--- config.mk ---
export PLATFORM = ihp-sg13g2
export DESIGN_NAME = key_event_queue
export DESIGN_NICKNAME = d
export VERILOG_FILES = /design/src/rtl/key_pkg.sv /design/src/rtl/key_debounce.sv /design/src/rtl/key_event_queue.sv
export SDC_FILE = /design/constraint.sdc
export NUM_CORES = 1
export LEC_CHECK = 0
export BUFFER_PORTS_ARGS = -buffer_cell sg13g2_buf_2
export CAP_MARGIN = 10
export CORE_MARGIN = 25
export CORE_UTILIZATION = 28
export CTS_BUF_LIST = sg13g2_buf_8 sg13g2_buf_16
export DETAILED_ROUTE_END_ITERATION = 6
export SYNTH_ARGS = -nofsm -noshare
export SYNTH_HDL_FRONTEND = slang
export SYNTH_HIERARCHICAL = 1
export SYNTH_SLANG_ARGS = --single-unit
--- constraint.sdc ---
create_clock -name clk_raw -period 2.8 [get_ports clk_raw]
set_clock_uncertainty 0.1 [all_clocks]
set_input_delay 0.56 -clock clk_raw [delete_from_list [all_inputs] [get_ports clk_raw]]
set_output_delay 0.56 -clock clk_raw [all_outputs]
set_load 0.005 [all_outputs]
--- src/rtl/key_pkg.sv ---
// Shared types and constants for the key event queue.
package key_pkg;

    // Auto-repeat controller states
    typedef enum logic [1:0] {
        IDLE,
        DELAY,
        REPEAT
    } rep_state_t;

    localparam int DEF_N_KEYS = 12;
    localparam int DEF_CODE_W = $clog2(DEF_N_KEYS);

    // Event entry layout: {repeat, code}
    localparam int CODE_OFS = 0;

    function automatic int entry_w(input int code_w);
        return code_w + 1;
    endfunction

    function automatic int repeat_ofs(input int code_w);
        return code_w;
    endfunction

endpackage

--- src/rtl/key_debounce.sv ---
// Single key line: two-flop synchroniser followed by a tick-sampled debouncer.
module key_debounce
    import key_pkg::*;
#(
    parameter int STABLE_SAMPLES = 4
) (
    input  logic clk_raw,
    input  logic rst,
    input  logic tick,
    input  logic key_raw,
    output logic key_stable
);

    localparam int CNT_W = $clog2(STABLE_SAMPLES + 1);

    logic             sync_p0;
    logic             sync_p1;
    logic [CNT_W-1:0] cnt;

    // Bring the asynchronous key line into the clk_raw domain
    always_ff @(posedge clk_raw) begin
        if (rst) begin
            sync_p0 <= 1'b0;
            sync_p1 <= 1'b0;
        end else begin
            sync_p0 <= key_raw;
            sync_p1 <= sync_p0;
        end
    end

    // Count consecutive differing samples; flip the stable level once enough agree
    always_ff @(posedge clk_raw) begin
        if (rst) begin
            cnt        <= '0;
            key_stable <= 1'b0;
        end else if (tick) begin
            if (sync_p1 != key_stable) begin
                if (cnt == CNT_W'(STABLE_SAMPLES - 1)) begin
                    key_stable <= ~key_stable;
                    cnt        <= '0;
                end else begin
                    cnt <= cnt + 1'b1;
                end
            end else begin
                cnt <= '0;
            end
        end
    end

endmodule

--- src/rtl/key_event_queue.sv ---
// Debounced key scanner producing press and auto-repeat events into a small FIFO.
module key_event_queue
    import key_pkg::*;
#(
    parameter  int N_KEYS          = DEF_N_KEYS,
    parameter  int DEBOUNCE_CYCLES = 100000,
    parameter  int STABLE_SAMPLES  = 4,
    parameter  int REPEAT_DELAY    = 50,
    parameter  int REPEAT_PERIOD   = 10,
    parameter  int FIFO_DEPTH      = 4,
    localparam int CODE_W          = $clog2(N_KEYS)
) (
    input  logic              clk_raw,
    input  logic              rst,
    input  logic [N_KEYS-1:0] keystroke,
    output logic [N_KEYS-1:0] key_stable,
    output logic              ev_valid,
    input  logic              ev_ready,
    output logic [CODE_W-1:0] ev_code,
    output logic              ev_repeat,
    output logic              repeat_dropped
);

    localparam int TCNT_W  = $clog2(DEBOUNCE_CYCLES + 1);
    localparam int RMAX    = (REPEAT_DELAY > REPEAT_PERIOD) ? REPEAT_DELAY : REPEAT_PERIOD;
    localparam int RCNT_W  = $clog2(RMAX + 1);
    localparam int ENTRY_W = entry_w(CODE_W);
    localparam int REP_OFS = repeat_ofs(CODE_W);
    localparam int PTR_W   = $clog2(FIFO_DEPTH);

    logic [TCNT_W-1:0]  tcnt;
    logic               tick;
    logic [N_KEYS-1:0]  stable_prev;
    logic [N_KEYS-1:0]  pending;
    logic [N_KEYS-1:0]  press_mask;
    logic               press_any;
    logic [CODE_W-1:0]  press_code;
    logic               push_press;
    logic               push_rep;
    logic               push;
    logic               pop;
    logic               full;
    logic [ENTRY_W-1:0] push_entry;

    rep_state_t         state, state_n;
    logic [CODE_W-1:0]  held, held_n;
    logic [RCNT_W-1:0]  rcnt, rcnt_n;
    logic               repeat_req, req_n;
    logic               drop_n;
    logic               fire;

    logic [ENTRY_W-1:0] mem [FIFO_DEPTH];
    logic [PTR_W-1:0]   wr_ptr;
    logic [PTR_W-1:0]   rd_ptr;
    logic [PTR_W:0]     count;

    assign tick = (tcnt == TCNT_W'(DEBOUNCE_CYCLES - 1));

    // Free-running sample tick shared by all debouncers and the repeat timer
    always_ff @(posedge clk_raw) begin
        if (rst) tcnt <= '0;
        else     tcnt <= tick ? '0 : tcnt + 1'b1;
    end

    for (genvar g = 0; g < N_KEYS; g++) begin : g_key
        key_debounce #(
            .STABLE_SAMPLES(STABLE_SAMPLES)
        ) u_deb (
            .clk_raw   (clk_raw),
            .rst       (rst),
            .tick      (tick),
            .key_raw   (keystroke[g]),
            .key_stable(key_stable[g])
        );
    end

    // Latch rising debounced edges as pending presses until the FIFO takes them
    always_ff @(posedge clk_raw) begin
        if (rst) begin
            stable_prev <= '0;
            pending     <= '0;
        end else begin
            stable_prev <= key_stable;
            pending     <= (pending | (key_stable & ~stable_prev)) & ~press_mask;
        end
    end

    // Pick the lowest-index pending press, else the repeat request
    always_comb begin
        press_any  = 1'b0;
        press_code = '0;
        press_mask = '0;
        for (int i = N_KEYS - 1; i >= 0; i--) begin
            if (pending[i]) begin
                press_any  = 1'b1;
                press_code = CODE_W'(i);
                press_mask = '0;
                press_mask[i] = 1'b1;
            end
        end
        full       = (count == (PTR_W+1)'(FIFO_DEPTH));
        push_press = press_any && !full;
        push_rep   = !press_any && repeat_req && !full;
        push       = push_press || push_rep;
        push_entry = push_rep ? {1'b1, held} : {1'b0, press_code};
        if (!push_press) press_mask = '0;
        pop        = ev_valid && ev_ready;
    end

    // Repeat controller state register
    always_ff @(posedge clk_raw) begin
        if (rst) begin
            state          <= IDLE;
            held           <= '0;
            rcnt           <= '0;
            repeat_req     <= 1'b0;
            repeat_dropped <= 1'b0;
        end else begin
            state          <= state_n;
            held           <= held_n;
            rcnt           <= rcnt_n;
            repeat_req     <= req_n;
            repeat_dropped <= drop_n;
        end
    end

    // Repeat controller next state: a press restarts the delay for that key
    always_comb begin
        state_n = state;
        held_n  = held;
        rcnt_n  = rcnt;
        req_n   = repeat_req;
        drop_n  = repeat_dropped;
        fire    = 1'b0;
        if (push_rep) req_n = 1'b0;
        if (push_press) begin
            held_n  = press_code;
            rcnt_n  = '0;
            state_n = DELAY;
            // An outstanding repeat belongs to the previously held key
            req_n   = 1'b0;
        end else begin
            case (state)
                DELAY: begin
                    if (!key_stable[held]) begin
                        state_n = IDLE;
                        req_n   = 1'b0;
                    end else if (tick) begin
                        if (rcnt == RCNT_W'(REPEAT_DELAY - 1)) begin
                            fire    = 1'b1;
                            rcnt_n  = '0;
                            state_n = REPEAT;
                        end else begin
                            rcnt_n = rcnt + 1'b1;
                        end
                    end
                end
                REPEAT: begin
                    if (!key_stable[held]) begin
                        state_n = IDLE;
                        req_n   = 1'b0;
                    end else if (tick) begin
                        if (rcnt == RCNT_W'(REPEAT_PERIOD - 1)) begin
                            fire   = 1'b1;
                            rcnt_n = '0;
                        end else begin
                            rcnt_n = rcnt + 1'b1;
                        end
                    end
                end
                default: ;
            endcase
            if (fire) begin
                if (repeat_req && full) drop_n = 1'b1;
                req_n = 1'b1;
            end
        end
    end

    // Show-ahead event FIFO; a full FIFO refuses pushes even when popping
    always_ff @(posedge clk_raw) begin
        if (rst) begin
            wr_ptr <= '0;
            rd_ptr <= '0;
            count  <= '0;
            for (int i = 0; i < FIFO_DEPTH; i++) mem[i] <= '0;
        end else begin
            if (push) begin
                mem[wr_ptr] <= push_entry;
                wr_ptr      <= wr_ptr + 1'b1;
            end
            if (pop) rd_ptr <= rd_ptr + 1'b1;
            case ({push, pop})
                2'b10:   count <= count + 1'b1;
                2'b01:   count <= count - 1'b1;
                default: count <= count;
            endcase
        end
    end

    assign ev_valid  = (count != '0);
    assign ev_code   = mem[rd_ptr][CODE_OFS +: CODE_W];
    assign ev_repeat = mem[rd_ptr][REP_OFS];

endmodule

==> flow_summary.json, run 1 <==
{
  "status": "complete, but fails checks",
  "violations": "max-fanout violations",
  "syn_inst": 754,
  "synth_ff_type": "dfrbpq_1",
  "cp.arrival_ns": 2.22,
  "ant_nets": 0,
  "power.switching_mw": 0.8053,
  "p_int_mw": 4.761,
  "gp_congestion": 0.4821,
  "clock_latency_ns": 0.38,
  "drt_iter0_drc": 278,
  "grtUsageTotal_pct": 3.901,
  "drv_fanout": 1,
  "multiInputGateArea_um2": 5158,
  "hold_violations": 0,
  "initial_core_util_pct": 28.69,
  "first_global_vias": 5614,
  "rows": 57,
  "worst_slew_pin_slew_ns": 0.3355,
  "crit_required_ns": 2.94,
  "layout_common_cells": "dfrbpq_1 (156), tiehi (156), inv_1 (72)",
  "diodes": 0,
  "switching_share_pct": 14.46,
  "core_area_um2": 47260,
  "setup-tns-final_ns": 0,
  "dieArea_um2": 72930,
  "yosys-top-cells-area": "dfrbpq_1 (56%), a21oi_1 (4.4%), nor2b_1 (3.3%), nor2_1 (3.1%), o21ai_1 (2.9%)",
  "clkSinkCount": 156,
  "fp.dieH_um": 270.1,
  "area_growth_pct": 20.79,
  "holdWs_ns": 0.1492,
  "vias": 5366,
  "worstSetupEndpointType": "flop",
  "critPathLaunchType": "flop",
  "fillCellCount": 3024,
  "dpl_cell_area_um2": 14850,
  "drtPass1Iterations": 4,
  "finalSetupViolations": 0,
  "htree_levels": 5,
  "vias_per_cell": 5.426,
  "power.share.clock_pct": 43.8,
  "slew_headroom_pct": 86.62,
  "seq_power_share_pct": 54.7,
  "drv_cap": 0,
  "grt_max_degree": 17,
  "cts_made_buffers": 49,
  "synth.distinct_cells": 37,
  "yosysTopAreaCellShare_pct": 56.36,
  "hold_class": "flop to flop",
  "pwr-share-comb_pct": 1.5,
  "overflow": 0,
  "slew_viol_final": 0,
  "wl_metal4_um": 82,
  "rsz0062_at_grt": "no",
  "grt_use_metal4_pct": 0,
  "taps": 0,
  "cts_setup_buffers": 0,
  "period_share_pct": 74.18,
  "crit_type": "flop to flop",
  "worst-path-max-fanout": 8,
  "clockBufferDepth": 3,
  "synth_area_um2": 13560,
  "postLayoutCellArea_um2": 16380,
  "wl_metal3_um": 9375,
  "yosys.area.top_type": "dfrbpq_1",
  "hold_buffers": 0,
  "path_clk_slew_ns": 0.02,
  "drive_gt1_share_pct": 9.505,
  "metal2_usage_pct": 9.316,
  "ir_drop_uv": 4929,
  "fin_nets": 1002,
  "avgSynthCellArea_um2": 17.98,
  "ys_ff_latch": 156,
  "ys_seq_area_share_pct": 56.36,
  "grt_pass1_wl_um": 34270,
  "busiest_layer": "Metal2",
  "fin_ws_ns": 0.7228,
  "routed_wl_um": 20800,
  "wire_per_inst_um": 21.03,
  "metal2_length_um": 11340,
  "finalCriticalPeriod_ns": 2.077,
  "io_buffers": 33,
  "power-per-cell-area_nw_per_um2": 340.0,
  "drc": 0,
  "dpl.hpwl_um": 15440,
  "clockRootBuffer": "buf_8",
  "tritoncts": "done",
  "antenna_found_initial": 0,
  "fmax_mhz": 481.4,
  "io_pins": 34,
  "post_cts_resized": 0,
  "dp_slack_ns": 0.7649,
  "p_leak_nw": 2005,
  "metal3_usage_pct": 6.550,
  "seq_area_um2": 7642,
  "fp.dieW_um": 270.1,
  "synth_warnings": 15
}
==> state kept, by name (all words and copies together) (netlist names), named ones only <==
signal and count:
held 4, g_key.u_deb/sync_p0 12, repeat_dropped 1, g_key.u_deb/key_stable 12, rd_ptr 2, state 2, g_key.u_deb/cnt 36, repeat_req 1
pending 12, mem 20, tcnt 17, g_key.u_deb/sync_p1 12, stable_prev 12, count 3, wr_ptr 2, rcnt 6
==> power groups by stage <==
stage	registers (mW)	clock network, mW	logic [mW]
4_1_cts	3.05	2.48	0.0803
2_1_floorplan	3.07	0	0.0514
6_report	3.05	2.44	0.0823
3_5_place_dp	3.07	0	0.0800
3_3_place_gp	3.07	0	0.0793
5_1_grt	3.04	2.59	0.0952
==> final timing paths <==
kind	from	endpoint	slack [ns]	cells past startpoint
setup reg to reg	tcnt[0]$_SDFF_PP0_	g_key[9].u_deb/key_stable$_SDFFE_PP0P_	0.72	9
setup / recovery	tcnt[0]$_SDFF_PP0_	g_key[9].u_deb/key_stable$_SDFFE_PP0P_	0.72	9
hold reg to reg	g_key[1].u_deb/sync_p0$_SDFF_PP0_	g_key[1].u_deb/sync_p1$_SDFF_PP0_	0.15	1
hold / removal	g_key[1].u_deb/sync_p0$_SDFF_PP0_	g_key[1].u_deb/sync_p1$_SDFF_PP0_	0.15	1
==> through the flow <==
| step | instances | power, mW | utilization, % |
|---|---|---|---|
| floorplan | 897 | 3.120 | - |
| global placement | 936 | 3.149 | 31.43 |
| detailed placement | 936 | 3.150 | 31.43 |
| CTS | 989 | 5.608 | 34.65 |
| global route | 989 | 5.735 | 34.65 |
| finish | 989 | 5.568 | 34.65 |
==> cells in the mapped netlist (2+ instances only) <==
library cell,n
a22oi_1,13
nand2_1,33
buf_4,7
buf_1,15
mux2_1,13
buf_8,2
mux4_1,8
nor2b_1,49
or4_1,4
buf_2,4
dfrbpq_1,156
a21oi_1,66
nand4_1,19
or2_1,5
and3_1,2
and2_1,11
nand3b_1,24
nor3_2,2
a221oi_1,3
xnor2_1,15
inv_1,68
nand2b_1,6
nor2_1,57
o21ai_1,43
a21o_1,11
nor4_2,4
nor4_1,4
xor2_1,23
tiehi,13
nor3_1,35
nand3_1,33
==> metal layers <==
| layer | vias to the layer above | share of wire (%) |
|---|---|---|
| Metal1 | 3004 | - |
| Metal3 | 36 | 45 |
| Metal4 | 2 | 0.39 |
| Metal2 | 2324 | 55 |
| Metal5 | - | 0.0096 |
==> cells by family (layout without fill, tap and decap cells) <==
kind of cell / Yosys count / in the layout / synth area share (%)
and+or+nand+nor: 293 / 293 / 20.19
DFF: 156 / 156 / 56.36
AOI/OAI and AO/OA: 137 / 137 / 9.792
buffers and inverters: 96 / 188 / 4.898
xor gates and xnor gates: 38 / 38 / 4.068
muxes: 21 / 21 / 3.988
other: 13 / 156 / 0.6959
==> critical path, cell delays in order (launching register included) <==
cell and delay [ns]:
dfrbpq_1 0.22, and4_2 0.21, and2_1 0.15, nand4_1 0.29, inv_1 0.25, buf_1 0.21, buf_1 0.16, nand3_1 0.15
nand3b_1 0.13, a21oi_1 0.07
==> layout make-up <==
type	instances	share of cell area, %
Sequential cell	156	46.66
Multi-Input combinational cell	489	31.49
Clock buffer	49	9.184
Tie cell	156	6.913
Timing Repair Buffer	67	3.357
Inverter	68	2.260
Clock inverter	4	0.1329
Note: power is estimated with default switching activity, not from simulation.
==> inputs of run 2 (changes only) <==
==> constraint.sdc (replaced) <==
create_clock -name clk_raw -period 1.77 [get_ports clk_raw]
set_clock_uncertainty 0.1 [all_clocks]
set_input_delay 0.354 -clock clk_raw [delete_from_list [all_inputs] [get_ports clk_raw]]
set_output_delay 0.354 -clock clk_raw [all_outputs]
set_load 0.005 [all_outputs]
==> run 2 against run 1 <==
Compared with the run above: the flow still finishes with violations (max-fanout violations); non-clock buffer count grew 27; sequential cell count unchanged; via count is 2.7% higher; hold slack lost 0.11 ns; sequential power up 58%; design area is 1.7% higher; cell count grew 2.7%; fmax grew 29%; clock-buffer cell count stayed put; combinational power increased by 73%; largest cell class unchanged.
==> flow_summary.json, run 2 (synthesized netlist as in run 1, its figures left out) <==
{
  "cp_top_family": "multiplexers",
  "initial_core_util_pct": 28.69,
  "fin_nets": 1029,
  "largest_reg_flops": 36,
  "worstSetupEndpointType": "flop",
  "core_area_um2": 47260,
  "path_cells": "mux4_1 > mux2_1 > o21ai_1 > nor3_2 > a21o_1 > a21oi_1",
  "power_mw": 8.815,
  "path_clk_slew_ns": 0.03,
  "cp.arrival_ns": 1.74,
  "ant_nets": 0,
  "cp-startpoint": "held[0]$_SDFFE_PP0P_",
  "top_register": "g_key.u_deb/cnt",
  "slew_viol_final": 0,
  "postLayoutCellArea_um2": 16660,
  "ir_drop_uv": 5075,
  "drt_iter0_drc": 201,
  "crit_type": "flop to flop",
  "worst_slew_pin_slew_ns": 0.3267,
  "vias": 5509,
  "violations": "max-fanout violations",
  "fp.dieW_um": 270.1,
  "rr_endpoint": "rcnt[2]$_SDFFE_PP0P_",
  "p_leak_nw": 1987,
  "hold_violations": 0,
  "rsz0062_at_grt": "no",
  "fmax_mhz": 622.8,
  "vias_per_cell": 5.422,
  "drv_cap": 0,
  "finalCriticalPeriod_ns": 1.606,
  "holdPathEnd": "g_key[9].u_deb/sync_p0$_SDFF_PP0_",
  "crit_required_ns": 1.91,
  "first_global_vias": 5667,
  "power-per-cell-area_nw_per_um2": 529.2,
  "clockRootBuffer": "buf_8",
  "io_pins": 34,
  "gp_congestion": 0.4771,
  "area_growth_pct": 22.84,
  "layout_common_cells": "dfrbpq_1 (156), tiehi (156), inv_1 (71)",
  "clkSinkCount": 156,
  "io_buffers": 33,
  "htree_levels": 5,
  "grt_max_degree": 17,
  "dieArea_um2": 72930,
  "antenna_found_initial": 0,
  "drtPass1Iterations": 5,
  "critPathMaxStageDelay_ns": 0.34,
  "slew_headroom_pct": 86.97,
  "min_path_cells": 2,
  "clock_latency_ns": 0.38,
  "finalSetupViolations": 0,
  "tritoncts": "done",
  "drc": 0,
  "r2r_slack_ns": 0.16,
  "crit_slowest_cell": "dfrbpq_1",
  "hold_class": "primary input to flop",
  "cts_made_buffers": 49,
  "drive_gt1_share_pct": 9.941,
  "status": "complete, but fails checks",
  "overflow": 0,
  "holdWs_ns": 0.03510,
  "rows": 57,
  "fin_ws_ns": 0.1643,
  "dp_slack_ns": 0.1174,
  "dpl.hpwl_um": 15920,
  "grt_pass1_wl_um": 34430,
  "diodes": 0,
  "ff2ff_path_depth": 6,
  "critPathLaunchType": "flop",
  "fp.dieH_um": 270.1,
  "largestRegisters": "g_key.u_deb/cnt x36, mem x20, tcnt x17",
  "taps": 0,
  "drv_fanout": 1,
  "clockBufferDepth": 3,
  "wire_per_inst_um": 20.80,
  "worst-path-max-fanout": 8,
  "period_share_pct": 90.72,
  "routed_wl_um": 21130,
  "r2r_start": "held[0]$_SDFFE_PP0P_",
  "grtUsageTotal_pct": 3.974,
  "dpl_cell_area_um2": 15010,
  "fillCellCount": 3035,
  "setup-tns-final_ns": 0,
  "min_from": "keystroke[9]",
  "crit_buf_inv": 0
}
-- run 2: stage by stage --
stage,cells,utilization [%]
3_5_place_dp,956,31.76
6_report,1016,35.24
2_1_floorplan,897,-
5_1_grt,1016,35.24
3_3_place_gp,956,31.76
4_1_cts,1009,34.98
-- run 2: cell type report --
cell class | instances | area, um2 | area share [%]
inverters | 68 | 372.0 | 2.233
multi-input cells | 489 | 5158 | 30.97
tie cells | 156 | 1132 | 6.797
clock inverters | 4 | 21.77 | 0.1307
clock buffers | 49 | 1504 | 9.031
repair buffers | 94 | 825.6 | 4.956
flip-flops and latches | 156 | 7642 | 45.88
-- run 2: power breakdown --
group          internal (mW)  switching (mW)
Sequential              4.81          0.0100
Clock                   2.68            1.17
Combinational         0.0488          0.0928
Total                   7.54            1.27
-- run 2: timing repair --
action | CTS | global route
resized for setup | 0 | 4
hold buffers | 0 | 7
endpoints found under the setup margin | 0 | 6
setup buffers | 0 | 0
endpoints found under the hold margin | 0 | 7
-- run 2: how the worst max path moves through the flow --
stage	end	cells past startpoint	slack (ns)
floorplan	g_key[1].u_deb/key_stable$_SDFFE_PP0P_	9	0.18
global placement	g_key[7].u_deb/key_stable$_SDFFE_PP0P_	8	0.16
detailed placement	g_key[7].u_deb/key_stable$_SDFFE_PP0P_	8	0.12
CTS	g_key[7].u_deb/key_stable$_SDFFE_PP0P_	8	0.10
global route	repeat_dropped$_SDFFE_PP0P_	6	0.002
finish	rcnt[2]$_SDFFE_PP0P_	6	0.16
-- run 2: worst reg2reg max path: cells and delay by family (launching register included) --
family	cells	stage delay, ns
mux	2	0.47
compound gates	3	0.43
simple gates	1	0.15
flops	1	0.34
-- run 2: per-layer routing --
layer	wire length (um)	track usage, %	vias to the layer above
Metal5	0	0	-
Metal4	142	0	0
Metal3	9247	6.625	46
Metal2	11740	9.552	2390
Metal1	-	-	3073
==> inputs of run 3 (changes only) <==
--- a/config.mk
+++ b/config.mk
@@ -10,7 +10,9 @@
 export CORE_MARGIN = 25
 export CORE_UTILIZATION = 28
 export CTS_BUF_LIST = sg13g2_buf_8 sg13g2_buf_16
+export CTS_CLUSTER_SIZE = 7
 export DETAILED_ROUTE_END_ITERATION = 6
+export REMOVE_ABC_BUFFERS = 1
 export SYNTH_ARGS = -nofsm -noshare
 export SYNTH_HDL_FRONTEND = slang
 export SYNTH_HIERARCHICAL = 1
==> run 3 against run 2 <==
Compared with the run above: largest cell class unchanged; global-route usage barely moved; sequential cell count did not move; sequential share of layout area fell by 0.12 points; hold slack improved by 0.0027 ns; critical endpoint is now repeat_req$_SDFF_PP0_; the run still ends with max-fanout violations unresolved; worst setup slack got worse by 0.046 ns; clock-buffer cell count did not move.
==> flow_summary.json, run 3 (synthesized netlist as in run 1, its figures left out) <==
{
  "clockBufferDepth": 3,
  "postLayoutCellArea_um2": 16700,
  "pwr-share-comb_pct": 1.6,
  "worstSetupEndpointType": "flop",
  "rr_endpoint": "repeat_req$_SDFF_PP0_",
  "critPathLaunchType": "flop",
  "fin_nets": 1033,
  "crit_required_ns": 1.90,
  "violations": "max-fanout violations",
  "crit_type": "flop to flop",
  "io_pins": 34,
  "dp_cells": 958,
  "taps": 0,
  "vias": 5539,
  "layout_common_cells": "dfrbpq_1 (156), tiehi (156), inv_1 (71)",
  "grt_pass1_wl_um": 34800,
  "drv_cap": 0,
  "min_path_cells": 2,
  "clockRootBuffer": "buf_8",
  "worst-path-max-fanout": 8,
  "largest_reg_flops": 36,
  "slew_viol_final": 0,
  "slew_headroom_pct": 87.33,
  "clkSinkCount": 156,
  "drc": 0,
  "crit_slowest_cell": "nor3_2",
  "holdPathEnd": "g_key[6].u_deb/sync_p0$_SDFF_PP0_",
  "diodes": 0,
  "area_growth_pct": 23.16,
  "clock_latency_ns": 0.37,
  "post_layout_nonfiller_instances": 1020,
  "ant_nets": 0,
  "gp_congestion": 0.4679,
  "dpl_cell_area_um2": 15050,
  "dp_slack_ns": 0.02937,
  "hold_class": "primary input to flop",
  "routed_wl_um": 21480,
  "drt_iter0_drc": 204,
  "metal2_length_um": 12060,
  "io_buffers": 33,
  "finalSetupViolations": 0,
  "cts_made_buffers": 49,
  "drive_gt1_share_pct": 9.902,
  "dieArea_um2": 72930,
  "core_area_um2": 47260,
  "min_from": "keystroke[6]",
  "worst_slew_pin_slew_ns": 0.3178,
  "tritoncts": "done",
  "seq_power_share_pct": 54.7,
  "wl_metal3_um": 9170,
  "drtPass1Iterations": 4,
  "fmax_mhz": 605.4,
  "r2r_start": "tcnt[0]$_SDFF_PP0_",
  "first_global_vias": 5689,
  "antenna_found_initial": 0,
  "fin_ws_ns": 0.1183,
  "critPathMaxStageDelay_ns": 0.23,
  "period_share_pct": 93.32,
  "ir_drop_uv": 6796,
  "fillCellCount": 2958,
  "fp.dieW_um": 270.1,
  "p_int_mw": 7.539,
  "p_leak_nw": 1998,
  "power.share.clock_pct": 43.7,
  "dpl.hpwl_um": 16040,
  "vias_per_cell": 5.430,
  "cp.arrival_ns": 1.78,
  "hold_violations": 0,
  "rsz0062_at_grt": "no",
  "switching_share_pct": 14.39,
  "path_clk_slew_ns": 0.03,
  "htree_levels": 5,
  "path_cells": "and4_2 > and2_1 > nand4_1 > buf_1 > nor3_2 > nand2_1 > o21ai_1",
  "finalCriticalPeriod_ns": 1.652,
  "power-per-cell-area_nw_per_um2": 527.4,
  "wl_metal4_um": 251,
  "holdWs_ns": 0.03777,
  "drv_fanout": 1,
  "rows": 57,
  "overflow": 0,
  "grtUsageTotal_pct": 3.985,
  "ff2ff_path_depth": 7,
  "fp.dieH_um": 270.1,
  "r2r_slack_ns": 0.12,
  "largestRegisters": "g_key.u_deb/cnt x36, mem x20, tcnt x17",
  "grt_max_degree": 17,
  "top_register": "g_key.u_deb/cnt",
  "initial_core_util_pct": 28.69,
  "power.switching_mw": 1.267,
  "status": "complete, but fails checks",
  "wire_per_inst_um": 21.06
}
[run 3: stage by stage]
stage	util, %	total power [mW]	setup TNS [ns]
floorplan	-	4.925	-3.569
global placement	31.85	4.984	0
detailed placement	31.85	4.986	0
CTS	35.08	8.856	0
global route	35.33	9.057	0
finish	35.33	8.808	0
[run 3: cell type report]
type	instances	area (um2)	share of cell area, %
multi-input cells	489	5158	30.89
clock inverters	4	21.77	0.1304
tie cells	156	1132	6.780
inverters	68	372.0	2.227
flip-flops and latches	156	7642	45.76
clock buffers	49	1504	9.007
repair buffers	98	869.1	5.204
[run 3: worst max path at each step]
stage	startpoint	to
detailed placement	tcnt[0]$_SDFF_PP0_	g_key[5].u_deb/key_stable$_SDFFE_PP0P_
CTS	tcnt[0]$_SDFF_PP0_	g_key[5].u_deb/key_stable$_SDFFE_PP0P_
finish	tcnt[0]$_SDFF_PP0_	repeat_req$_SDFF_PP0_
global route	tcnt[0]$_SDFF_PP0_	repeat_req$_SDFF_PP0_
floorplan	tcnt[0]$_SDFF_PP0_	g_key[1].u_deb/key_stable$_SDFFE_PP0P_
global placement	tcnt[0]$_SDFF_PP0_	g_key[5].u_deb/key_stable$_SDFFE_PP0P_
[run 3: timing repair]
item	4_1_cts	5_1_grt
endpoints found under the hold margin	0	6
endpoints found under the setup margin	0	7
hold buffers	0	6
gates resized for setup	0	1
setup buffers	0	3
[run 3: worst max-delay path: cells and delay by family (launching register included)]
family	cells	cell delay, ns
AND/OR/NAND/NOR	5	0.93
flip-flops	1	0.22
buffers and inverters	1	0.16
AO/OA/AOI/OAI	1	0.11
[run 3: power by group through the flow]
stage / Sequential [mW] / Combinational, mW / Clock [mW]
final: 4.82 / 0.140 / 3.85
after global routing: 4.82 / 0.161 / 4.08
after CTS: 4.82 / 0.129 / 3.91
after detailed placement: 4.86 / 0.128 / 0
after global placement: 4.86 / 0.127 / 0
after floorplan: 4.85 / 0.0706 / 0
[run 3: per-layer routing]
| layer | GRT usage [%] | part of all wire, % | up-vias |
|---|---|---|---|
| Metal4 | 0 | 1.2 | 0 |
| Metal1 | - | - | 3078 |
| Metal5 | 0 | 0 | - |
| Metal3 | 6.345 | 43 | 66 |
| Metal2 | 9.959 | 56 | 2395 |
